`src/rtl/dff_lane_arbiter.sv`:
```
// Round-robin arbiter that serializes WIDTH-bit words LSB-first onto a single-bit DFF lane.
// Adds lane framing: lane_en, sof and grant_id, plus a forced idle gap after each word.
module dff_lane_arbiter #(
  parameter int NUM_REQ    = 4,
  parameter int WIDTH      = 8,
  parameter int GAP_CYCLES = 1
) (
  input  logic                       clk,
  input  logic                       rst,
  input  logic [NUM_REQ-1:0]         req_valid,
  input  logic [NUM_REQ*WIDTH-1:0]   req_data,
  output logic [NUM_REQ-1:0]         req_ready,
  output logic                       din,
  output logic                       lane_en,
  output logic                       sof,
  output logic [$clog2(NUM_REQ)-1:0] grant_id,
  output logic                       busy
);

  localparam int IW = $clog2(NUM_REQ);
  localparam int BW = $clog2(WIDTH);
  localparam int GW = (GAP_CYCLES > 1) ? $clog2(GAP_CYCLES) : 1;
  localparam logic [GW-1:0] GAP_LAST  = (GAP_CYCLES > 0) ? GW'(GAP_CYCLES - 1) : '0;
  localparam logic [BW-1:0] BIT_LAST  = BW'(WIDTH - 1);
  localparam logic [IW-1:0] LAST_INIT = IW'(NUM_REQ - 1);

  typedef enum logic [1:0] {
    IDLE  = 2'd0,
    SHIFT = 2'd1,
    GAP   = 2'd2
  } state_t;

  state_t           state_reg, state_next;
  logic [WIDTH-1:0] shreg_reg, shreg_next;
  logic [BW-1:0]    bitcnt_reg, bitcnt_next;
  logic [GW-1:0]    gapcnt_reg, gapcnt_next;
  logic [IW-1:0]    last_grant_reg, last_grant_next;
  logic             din_reg, din_next;
  logic             lane_en_reg, lane_en_next;
  logic             sof_reg, sof_next;
  logic [IW-1:0]    grant_id_reg, grant_id_next;
  logic             busy_reg, busy_next;

  logic [WIDTH-1:0] words [NUM_REQ];
  logic             found;
  logic [IW-1:0]    pick;
  logic [IW-1:0]    cand;
  logic             accept;

  generate
    for (genvar gi = 0; gi < NUM_REQ; gi++) begin : g_unpack
      assign words[gi] = req_data[gi*WIDTH +: WIDTH];
    end
  endgenerate

  // Index last_grant+off modulo NUM_REQ; NUM_REQ need not be a power of two.
  function automatic logic [IW-1:0] wrap_add(input logic [IW-1:0] base, input int off);
    int s;
    s = int'(base) + off;
    if (s >= NUM_REQ) s = s - NUM_REQ;
    return s[IW-1:0];
  endfunction

  // Search starts just after the previous winner, so the last winner has lowest priority.
  always_comb begin
    found = 1'b0;
    pick  = '0;
    cand  = '0;
    for (int off = 1; off <= NUM_REQ; off++) begin
      cand = wrap_add(last_grant_reg, off);
      if (!found && req_valid[cand]) begin
        found = 1'b1;
        pick  = cand;
      end
    end
  end

  always_comb begin
    req_ready = '0;
    if (state_reg == IDLE && found && !rst) req_ready[pick] = 1'b1;
  end

  assign accept = |(req_valid & req_ready);

  always_comb begin
    state_next      = state_reg;
    shreg_next      = shreg_reg;
    bitcnt_next     = bitcnt_reg;
    gapcnt_next     = gapcnt_reg;
    last_grant_next = last_grant_reg;
    din_next        = din_reg;
    lane_en_next    = lane_en_reg;
    sof_next        = sof_reg;
    grant_id_next   = grant_id_reg;
    busy_next       = busy_reg;
    case (state_reg)
      IDLE: begin
        if (accept) begin
          shreg_next      = words[pick] >> 1;
          din_next        = words[pick][0];
          last_grant_next = pick;
          grant_id_next   = pick;
          lane_en_next    = 1'b1;
          sof_next        = 1'b1;
          busy_next       = 1'b1;
          bitcnt_next     = '0;
          state_next      = SHIFT;
        end
      end
      SHIFT: begin
        sof_next = 1'b0;
        if (bitcnt_reg == BIT_LAST) begin
          din_next     = 1'b0;
          lane_en_next = 1'b0;
          gapcnt_next  = '0;
          if (GAP_CYCLES > 0) begin
            state_next = GAP;
          end else begin
            state_next = IDLE;
            busy_next  = 1'b0;
          end
        end else begin
          bitcnt_next = bitcnt_reg + 1'b1;
          din_next    = shreg_reg[0];
          shreg_next  = shreg_reg >> 1;
        end
      end
      GAP: begin
        if (gapcnt_reg == GAP_LAST) begin
          state_next = IDLE;
          busy_next  = 1'b0;
        end else begin
          gapcnt_next = gapcnt_reg + 1'b1;
        end
      end
      default: begin
        state_next   = IDLE;
        din_next     = 1'b0;
        lane_en_next = 1'b0;
        sof_next     = 1'b0;
        busy_next    = 1'b0;
      end
    endcase
  end

  always_ff @(posedge clk) begin
    if (rst) begin
      state_reg      <= IDLE;
      shreg_reg      <= '0;
      bitcnt_reg     <= '0;
      gapcnt_reg     <= '0;
      last_grant_reg <= LAST_INIT;
      din_reg        <= 1'b0;
      lane_en_reg    <= 1'b0;
      sof_reg        <= 1'b0;
      grant_id_reg   <= '0;
      busy_reg       <= 1'b0;
    end else begin
      state_reg      <= state_next;
      shreg_reg      <= shreg_next;
      bitcnt_reg     <= bitcnt_next;
      gapcnt_reg     <= gapcnt_next;
      last_grant_reg <= last_grant_next;
      din_reg        <= din_next;
      lane_en_reg    <= lane_en_next;
      sof_reg        <= sof_next;
      grant_id_reg   <= grant_id_next;
      busy_reg       <= busy_next;
    end
  end

  assign din      = din_reg;
  assign lane_en  = lane_en_reg;
  assign sof      = sof_reg;
  assign grant_id = grant_id_reg;
  assign busy     = busy_reg;

endmodule

```
`config.mk`:
```
export PLATFORM = ihp-sg13g2
export DESIGN_NAME = dff_lane_arbiter
export DESIGN_NICKNAME = d
export VERILOG_FILES = /design/src/rtl/dff_lane_arbiter.sv
export SDC_FILE = /design/constraint.sdc
export NUM_CORES = 1
export LEC_CHECK = 0
export BUFFER_PORTS_ARGS = -buffer_cell sg13g2_buf_2
export CORE_MARGIN = 20
export CORE_UTILIZATION = 40
export DETAILED_ROUTE_END_ITERATION = 10
export PLACE_DENSITY_LB_ADDON = 0.3
export SLEW_MARGIN = 30
export SYNTH_ARGS = -nofsm -noshare
export SYNTH_HDL_FRONTEND = slang
export SYNTH_SLANG_ARGS = --single-unit
export TNS_END_PERCENT = 30
```
`constraint.sdc`:
```
create_clock -name clk -period 1.5 [get_ports clk]
set_input_delay 0.15 -clock clk [delete_from_list [all_inputs] [get_ports clk]]
set_output_delay 0.15 -clock clk [all_outputs]
set_load 0.1 [all_outputs]
```
==> impl_metrics.csv, run 1 <==
group,metric,value,unit
final_layout,syn_to_final_growth,29.53,%
critical_path,r2r_end,"shreg_reg[5]$_SDFFE_PP0P_",
critical_path,arrival,1.25,ns
outcome,status,"completed",
critical_path,end_kind,"primary output",
timing,rsz0062_at_grt,"false",
clock_tree,cts_max_level,2,
routing,drtIter0Drc,78,
placed_design,place_area,2879,um^2
synth,postSynthCellCount,139,
critical_path,path_max_fanout,8,
timing,max_freq,716.7,MHz
placed_design,port_buffers,47,
synth,ys_seq_elements,20,
routing,ant_nets,0,
floorplanning,die_h,115.9,um
floorplanning,die_x,115.9,um
routing,drc,0,
synth,synthTopCellsByArea,"dfrbpq_1 43%, mux4_1 6.6%, a21oi_1 5.5%, mux2_1 5.5%, a221oi_1 4.4%",
grt,grt_max_degree,9,
grt,grt_pass1_vias,1249,
routing,vias,1213,
timing,drv_fanout,0,
critical_path,regToRegStartpoint,"last_grant_reg[1]$_SDFFE_PP1P_",
clock_tree,cts_tree,"built",
timing,drv_slew,0,
clock_tree,postCtsSetupBuffers,0,
clock_tree,clk_pin_slew,0.04,ns
timing,worst_pin_slew,0.2910,ns
critical_path,ff2ff_setup_slack,0.19,ns
routing,dr.pass1.iters,4,
final_layout,fin_area,2985,um^2
final_layout,multi_input_area,1156,um^2
critical_path,setup.worst_path.class,"reg2out",
timing,layout_min_cycle_time,1.395,ns
clock_tree,cts-root-buf,"buf_4",
routing,wl_per_cell,24.02,um
critical_path,cp-start-kind,"flop",
hold_path,min_to,"bitcnt_reg[0]$_SDFFE_PP0P_",
final_layout,regArea,981.6,um^2
timing,setup_viol,0,
floorplanning,rows,19,
flow_run,maxCapViolations,0,
grt,grt_first_pass_wirelength,8056,um
timing,slew_headroom,88.40,%
synth,yosysSeqAreaShare,42.52,%
synth,netlist-cell-type-count,31,
synth,synth_top_flop_cell,"dfrbpq_1",
clock_tree,clk_path_buf_depth,2,
critical_path,critPathRequiredTime,1.35,ns
grt,antenna_found_initial,0,
synth,yosys_warnings,1,
final_layout,drive_gt1_share,29.77,%
power,p_leak,165.4,nW
floorplanning,coreArea,5412,um^2
clock_tree,cts_made_buffers,5,
final_layout,diodes,0,
floorplanning,n_tap_cell,0,
synth,netlist.top_cell.by_area,"dfrbpq_1",
hold_path,hp-class,"in2reg",
floorplanning,initial_core_util,42.57,%
timing,hold_viol,0,
synth,syn_area,2304,um^2
floorplanning,pin_count,48,
hold_path,hp-start,"rst",
placed_design,place.gp.congestion,0.5252,
routing,vias_per_cell,5.642,
routing,wl,5164,um
power,peakVddDrop,2.868,mV
grt,grt_util_all_layers,5.347,%
clock_tree,cts.repair.resized,0,
floorplanning,die_area,13430,um^2
synth,synth_top_cell_area_share,42.52,%
final_layout,num-fill-cells,317,
clock_tree,cts_hold_buf,0,
final_layout,largest_reg_flops,7,
timing,setup_tns,0,ns
critical_path,rr_worst_depth,7,
clock_tree,clock_latency,0.19,ns
grt,gr-total-overflow,0,
clock_tree,clock-sinks,20,
synth,synth_area_per_cell,16.58,um^2
hold_path,whs_path_depth,2,
timing,fin_skew,0.005258,ns
placed_design,dp_hpwl,4359,um
final_layout,final_nets,252,
power,cellPowerDensity,488.4,nW/um^2
timing,min_period_over_period,93.02,%
[logic make-up (layout without fill, tap and decap cells)]
logic type,after synthesis,in the layout,synth area share (%)
flip-flops,20,20,42.52
other,1,20,0.3150
AO/OA/AOI/OAI,36,36,16.37
buffers and inverters,20,77,7.954
multiplexers,12,12,12.99
AND/OR/NAND/NOR,50,50,19.84
[synth_stat cells, types with 2 or more instances]
library cell / instances
mux4_1: 4
nor2b_2: 2
a21oi_1: 14
nor2b_1: 3
mux2_1: 7
dfrbpq_1: 20
a22oi_1: 7
nand2_1: 10
buf_1: 4
and2_1: 3
and3_1: 2
a221oi_1: 7
nor4_1: 2
o21ai_1: 8
nor3_1: 4
inv_1: 13
nor2_1: 12
nand2b_1: 4
[layer usage]
layer	routed length (um)	track usage [%]	up-vias
Metal1	-	-	652
Metal2	3080	14.96	545
Metal3	2041	7.425	16
Metal4	42	0	0
Metal5	0	0	-
[placed cells by master, fill, tap and decap left out]
cell type / instances
a21oi_1: 14
a221oi_1: 7
a22oi_1: 7
and2_1: 3
and2_2: 1
and3_1: 2
buf_1: 9
buf_2: 46
buf_4: 7
buf_8: 2
dfrbpq_1: 19
dfrbpq_2: 1
inv_1: 13
mux2_1: 7
mux2_2: 1
mux4_1: 4
nand2_1: 10
nand2b_1: 4
nand3_1: 1
nand3b_1: 1
nand4_1: 1
nor2_1: 12
nor2_2: 1
nor2b_1: 3
nor2b_2: 2
nor3_1: 4
nor4_2: 3
o21ai_1: 8
or2_1: 1
or3_1: 1
tiehi: 20
[cell type report]
class	count	area share, %
Timing Repair Buffer	56	17.99
Tie cell	20	4.863
Multi-Input combinational cell	98	38.72
Inverter	13	2.371
Sequential cell	20	32.89
Clock buffer	8	3.161
[worst max-delay path, stage by stage (launching register included)]
cell	delay [ns]
dfrbpq_1	0.24
or3_1	0.23
nor2_1	0.20
and3_1	0.17
buf_2	0.22
[how the worst max path moves through the flow]
stage	from	endpoint	slack, ns	cells after the start
finish	state_reg[0]$_SDFFE_PP0P_	req_ready[1]	0.10	4
CTS	last_grant_reg[1]$_SDFFE_PP1P_	req_ready[0]	0.06	6
global placement	req_valid[1]	shreg_reg[5]$_SDFFE_PP0P_	0.20	9
global route	last_grant_reg[1]$_SDFFE_PP1P_	req_ready[0]	0.02	6
detailed placement	req_valid[1]	shreg_reg[5]$_SDFFE_PP0P_	0.15	9
floorplan	last_grant_reg[1]$_SDFFE_PP1P_	req_ready[0]	0.008	5
[through the flow]
| step | instances | setup WS (ns) | util [%] | power [mW] | hold WS, ns |
|---|---|---|---|---|---|
| 2_1_floorplan | 158 | 0.008418 | - | 1.107 | 0.2659 |
| 3_3_place_gp | 207 | 0.2035 | 53.20 | 1.186 | 0.2765 |
| 3_5_place_dp | 207 | 0.1503 | 53.20 | 1.196 | 0.2863 |
| 4_1_cts | 215 | 0.06319 | 54.94 | 1.465 | 0.1568 |
| 5_1_grt | 215 | 0.02213 | 55.15 | 1.519 | 0.1668 |
| 6_report | 215 | 0.1047 | 55.15 | 1.458 | 0.1600 |
[where the power goes]
part           internal [mW]  switching (mW)  total, mW
logic                  0.164           0.220      0.384
registers              0.783          0.0229      0.806
clock network          0.145           0.123      0.268
total                   1.09           0.365       1.46
Note: power is estimated with default switching activity, not from simulation.
==> run 2: changes to the inputs <==
RECOVER_POWER = 25   (was default)
==> impl_metrics.csv, run 2 (synthesis results as in run 1) <==
group,metric,value,unit
outcome,status,"completed",
placed_design,dp.cells,207,
clock_tree,clk_path_buf_depth,2,
floorplanning,die_h,115.9,um
grt,grt_pass1_vias,1249,
clock_tree,cts_tree,"built",
floorplanning,n_tap_cell,0,
routing,ant_nets,0,
placed_design,port_buffers,47,
floorplanning,pin_count,48,
floorplanning,rows,19,
power,peakVddDrop,2.533,mV
critical_path,critPathRequiredTime,1.35,ns
timing,drv_slew,0,
critical_path,slowest_delay,0.24,ns
power,p_leak,165.1,nW
timing,drv_fanout,0,
hold_path,min_to,"bitcnt_reg[0]$_SDFFE_PP0P_",
floorplanning,die_x,115.9,um
timing,hold_viol,0,
critical_path,regToRegStartpoint,"last_grant_reg[1]$_SDFFE_PP1P_",
routing,metal4_wirelength,44,um
final_layout,largest_reg_flops,7,
routing,wl_per_cell,24.00,um
clock_tree,clock_latency,0.19,ns
timing,fin_skew,0.005258,ns
final_layout,final_nets,252,
final_layout,multi_input_area,1156,um^2
critical_path,path_cells,"or3_1 > nor2_1 > and3_1 > buf_2",
floorplanning,die_area,13430,um^2
grt,antenna_found_initial,0,
placed_design,place.gp.congestion,0.5252,
critical_path,cp-start-kind,"flop",
flow_run,maxCapViolations,0,
clock_tree,cts_max_level,2,
routing,dr_wl_metal3,2034,um
routing,vias_per_cell,5.656,
critical_path,end_kind,"primary output",
final_layout,regArea,981.6,um^2
timing,min_period_over_period,92.92,%
critical_path,ff2ff_setup_slack,0.19,ns
critical_path,cp-startpoint,"state_reg[0]$_SDFFE_PP0P_",
critical_path,arrival,1.24,ns
final_layout,layout_commonest_cell,"buf_2",
final_layout,diodes,0,
grt,grt_first_pass_wirelength,8056,um
floorplanning,coreArea,5412,um^2
hold_path,hp-start,"rst",
timing,fin_ws,0.1061,ns
critical_path,rr_worst_depth,7,
routing,vias,1216,
grt,grt_max_degree,9,
final_layout,num-fill-cells,320,
timing,setup_viol,0,
critical_path,setup.worst_path.class,"reg2out",
critical_path,worst-path-buf-inv,1,
timing,worst_pin_slew,0.4221,ns
final_layout,drive_gt1_share,27.91,%
timing,setup_tns,0,ns
placed_design,dp_hpwl,4359,um
routing,wl_metal2,3081,um
timing,rsz0062_at_grt,"false",
critical_path,cpMaxStageDelayCell,"dfrbpq_1",
clock_tree,cts-root-buf,"buf_4",
timing,layout_min_cycle_time,1.394,ns
hold_path,whs_path_depth,2,
timing,slew_headroom,83.17,%
grt,gr-total-overflow,0,
clock_tree,clock-sinks,20,
placed_design,pre_cts_ws,0.1503,ns
critical_path,cp_top_family,"simple AND/OR/NAND/NOR gates",
final_layout,syn_to_final_growth,29.21,%
final_layout,stdcell_count,215,
clock_tree,cts_made_buffers,5,
routing,drc,0,
floorplanning,initial_core_util,42.57,%
power,cellPowerDensity,488.7,nW/um^2
power,power,1.455,mW
critical_path,path_max_fanout,8,
final_layout,layout_common_cells,"42 x buf_2, 20 x tiehi, 19 x dfrbpq_1, 14 x a21oi_1",
routing,wl,5160,um
clock_tree,clk_pin_slew,0.04,ns
grt,grt_util_all_layers,5.347,%
routing,dr.pass1.iters,4,
timing,max_freq,717.4,MHz
hold_path,hp-class,"in2reg",
critical_path,r2r_end,"shreg_reg[5]$_SDFFE_PP0P_",
routing,drtIter0Drc,87,
## run 2: changes by cell type in the layout (fill, tap and decap cells not counted)
| cell | change |
|---|---|
| buf_2 | -4 |
| buf_1 | +4 |
## run 2: area by class of cell
type	instances	share of cell area (%)
Inverter	13	2.377
Tie cell	20	4.875
Multi-Input combinational cell	98	38.82
Clock buffer	8	3.169
Timing Repair Buffer	56	17.79
Sequential cell	20	32.97
## run 2: worst max-delay path by stage
stage | end | slack, ns | depth (start not counted)
after global routing | req_ready[0] | 0.02 | 6
after floorplan | req_ready[0] | 0.008 | 5
final | req_ready[1] | 0.11 | 4
after detailed placement | shreg_reg[5]$_SDFFE_PP0P_ | 0.15 | 9
after CTS | req_ready[0] | 0.06 | 6
after global placement | shreg_reg[5]$_SDFFE_PP0P_ | 0.20 | 9
## run 2: report_power, final
part | internal, mW | switching (mW)
clock | 0.145 | 0.123
sequential | 0.783 | 0.0228
combinational | 0.162 | 0.220
## run 2: through the flow
stage	cell area [um^2]	util, %	hold slack (ns)
6_report	2977	55.01	0.1602
3_3_place_gp	2879	53.20	0.2765
3_5_place_dp	2879	53.20	0.2863
5_1_grt	2977	55.01	0.1668
4_1_cts	2974	54.94	0.1568
2_1_floorplan	2466	-	0.2659
## run 2: timing repair
item / 4_1_cts / 5_1_grt
gates resized for setup: 0 / 2
setup buffers: 0 / 0
setup endpoints to repair: 0 / 2
hold endpoints to repair: 0 / 0
hold buffers: 0 / 0
## run 2: layer usage
layer,GRT usage (%),vias to the layer above,share of wire (%)
Metal1,-,652,-
Metal2,14.96,546,60
Metal3,7.425,18,39
Metal4,0,0,0.85
Metal5,0,-,0
==> run 3: changes to the inputs <==
ABC_AREA = 1   (was default)
CELL_PAD_IN_SITES_DETAIL_PLACEMENT = 0   (was default)
CELL_PAD_IN_SITES_GLOBAL_PLACEMENT = 1   (was default)
==> impl_metrics.csv, run 3 <==
group,metric,value,unit
grt,grt_max_degree,9,
synth,ys_seq_elements,20,
floorplanning,coreArea,6477,um^2
routing,ant_nets,0,
critical_path,r2r_end,"shreg_reg[6]$_SDFFE_PP0P_",
routing,drtIter0Drc,63,
final_layout,num-fill-cells,405,
clock_tree,clock-sinks,20,
critical_path,end_kind,"primary output",
floorplanning,n_tap_cell,0,
final_layout,drive_gt1_share,33.64,%
routing,wl,6314,um
routing,wl_per_cell,19.49,um
synth,yosys_warnings,1,
synth,synthTopCellsByArea,"dfrbpq_1 36%, nand2_1 15%, nand3_1 9.1%, nor2b_1 7.1%, nor2_1 6.2%",
routing,vias,1592,
synth,syn_area,2702,um^2
timing,layout_min_cycle_time,1.543,ns
synth,synth_top_flop_cell,"dfrbpq_1",
clock_tree,cts_tree,"built",
floorplanning,die_h,122.2,um
final_layout,final_nets,364,
grt,grt_pass1_vias,1722,
final_layout,syn_to_final_growth,44.19,%
power,peakVddDrop,10.03,mV
synth,postSynthCellCount,223,
timing,hold_ws,0.1560,ns
synth,synth-simple-area-share,45.27,%
outcome,status,"complete, but fails checks",
synth,synth_mux_area_share,0,%
hold_path,hp-class,"in2reg",
final_layout,final_util,60.14,%
floorplanning,die_x,122.2,um
hold_path,whs_path_depth,2,
timing,min_period_over_period,102.9,%
synth,synth_compound_area_share,10.00,%
placed_design,place.gp.congestion,0.5740,
clock_tree,cts_max_level,2,
routing,vias_per_cell,4.914,
power,cellPowerDensity,704.8,nW/um^2
critical_path,path_max_fanout,4,
floorplanning,pin_count,48,
critical_path,setup.worst_path.class,"reg2out",
critical_path,rr_worst_depth,18,
timing,slew_headroom,83.23,%
critical_path,arrival,1.39,ns
timing,fin_skew,0.004839,ns
synth,synthXorXnorAreaFrac,1.075,%
critical_path,critPathRequiredTime,1.35,ns
synth,synth_area_per_cell,12.11,um^2
clock_tree,cts_hold_buf,0,
critical_path,regToRegStartpoint,"last_grant_reg[0]$_SDFFE_PP1P_",
routing,dr.pass1.iters,4,
clock_tree,cts-root-buf,"buf_4",
final_layout,diodes,0,
routing,drc,0,
timing,rsz0062_at_grt,"true",
placed_design,dp_hpwl,4995,um
floorplanning,rows,21,
timing,max_freq,648.1,MHz
timing,setup_viol,5,
hold_path,hp-start,"rst",
power,p_leak,177.3,nW
timing,drv_fanout,0,
grt,antenna_found_initial,0,
final_layout,regArea,981.6,um^2
timing,fin_ws,-0.04286,ns
floorplanning,die_area,14930,um^2
timing,hold_viol,0,
clock_tree,clk_path_buf_depth,2,
synth,synth_most_common_cell,"nand2_1",
synth,yosysSeqAreaShare,36.27,%
hold_path,min_to,"bitcnt_reg[2]$_SDFFE_PP0P_",
synth,synthTopCellsByCount,"55 x nand2_1, 27 x nand3_1, 23 x nor2_1",
final_layout,layout_common_cells,"48 x buf_2, 43 x nand2_1, 27 x nand3_1, 23 x buf_1, 21 x nor2b_1",
grt,grt_util_all_layers,6.362,%
grt,grt_first_pass_wirelength,10430,um
flow_run,maxCapViolations,0,
final_layout,multi_input_area,1618,um^2
grt,gr-total-overflow,0,
timing,drv_slew,0,
synth,synth_top_cell_area_share,36.27,%
floorplanning,initial_core_util,41.71,%
timing,worst_pin_slew,0.4206,ns
critical_path,ff2ff_setup_slack,-0.01,ns
clock_tree,clk_pin_slew,0.04,ns
final_layout,layout_commonest_cell,"buf_2",
synth,synth_comb_area_leader,"simple AND/OR/NAND/NOR gates",
final_layout,largest_reg_flops,7,
synth,netlist-cell-type-count,23,
synth,netlist.top_cell.by_area,"dfrbpq_1",
clock_tree,cts_made_buffers,5,
outcome,violations,"setup timing",
critical_path,cp-start-kind,"flop",
clock_tree,clock_latency,0.19,ns
placed_design,port_buffers,47,
==> run 3: cell types whose count changed in the layout (fill, tap and decap cells not counted), sizes merged, moves of 5 or more <==
cell    change
inv         +6
mux2        -8
a21oi       +5
nand3      +26
a221oi      -7
buf        +25
nor2b      +20
nor2       +15
nand2      +49
==> run 3: area by class of cell <==
class,instances,share of cell area [%]
inverter,19,2.795
clock buffer,5,1.863
multi-input combinational,176,41.55
sequential,20,25.20
tie,20,3.726
timing repair buffer,84,24.87
==> run 3: cells by family (layout without fill, tap and decap cells) <==
group,count (synthesis),after routing
other,1,20
XOR/XNOR,2,2
AO/OA/AOI/OAI,28,28
buffers and inverters,26,108
AND/OR/NAND/NOR,146,146
flip-flops,20,20
==> run 3: per-layer routing <==
metal / vias to the layer above / global-route usage, % / routed length [um]
Metal5: - / 0 / 0
Metal4: 0 / 0 / 96
Metal3: 15 / 10.00 / 2816
Metal2: 666 / 16.19 / 3401
Metal1: 911 / - / -
==> run 3: worst max-delay path by stage <==
stage	startpoint	endpoint	slack [ns]	cells past startpoint
after floorplan	last_grant_reg[0]$_SDFFE_PP1P_	req_ready[1]	-0.23	11
after global placement	last_grant_reg[0]$_SDFFE_PP1P_	shreg_reg[5]$_SDFFE_PP0P_	-0.04	16
after detailed placement	last_grant_reg[0]$_SDFFE_PP1P_	shreg_reg[6]$_SDFFE_PP0P_	-0.05	16
after CTS	last_grant_reg[0]$_SDFFE_PP1P_	req_ready[2]	-0.01	10
after global routing	last_grant_reg[0]$_SDFFE_PP1P_	req_ready[2]	-0.15	10
final	last_grant_reg[0]$_SDFFE_PP1P_	req_ready[2]	-0.04	10
==> run 3: critical path: stages (launching register included) <==
cell      delay (ns)
dfrbpq_2        0.22
buf_8           0.09
nand2_2         0.03
nand2_2         0.06
nor2_2          0.11
nand4_1         0.17
nand3_1         0.10
buf_2           0.09
nand2_2         0.07
nor2_2          0.12
buf_16          0.12
==> run 3: stage by stage <==
step                      total power, mW  setup slack (ns)  setup TNS [ns]  area, um^2  std cells
after global routing                2.931           -0.1534          -1.626        3896        324
after detailed placement            2.244          -0.04973         -0.1409        3520        302
final                               2.746          -0.04286         -0.1305        3896        324
after CTS                           2.637          -0.01224        -0.01783        3814        323
after floorplan                     1.815           -0.2327         -0.7440        2847        242
after global placement              2.240          -0.04076        -0.09197        3520        302
==> run 3: where the power goes <==
group          internal, mW  total, mW  switching (mW)
Combinational         0.693       1.60           0.905
Clock                 0.122      0.235           0.113
Sequential            0.866      0.912          0.0456
Total                  1.68       2.75            1.06
==> run 3: repair_timing <==
action,CTS,global route
setup buffers,16,6
endpoints found under the setup margin,12,17
resized for setup,23,19
pin swaps,11,14
endpoints found under the hold margin,0,0
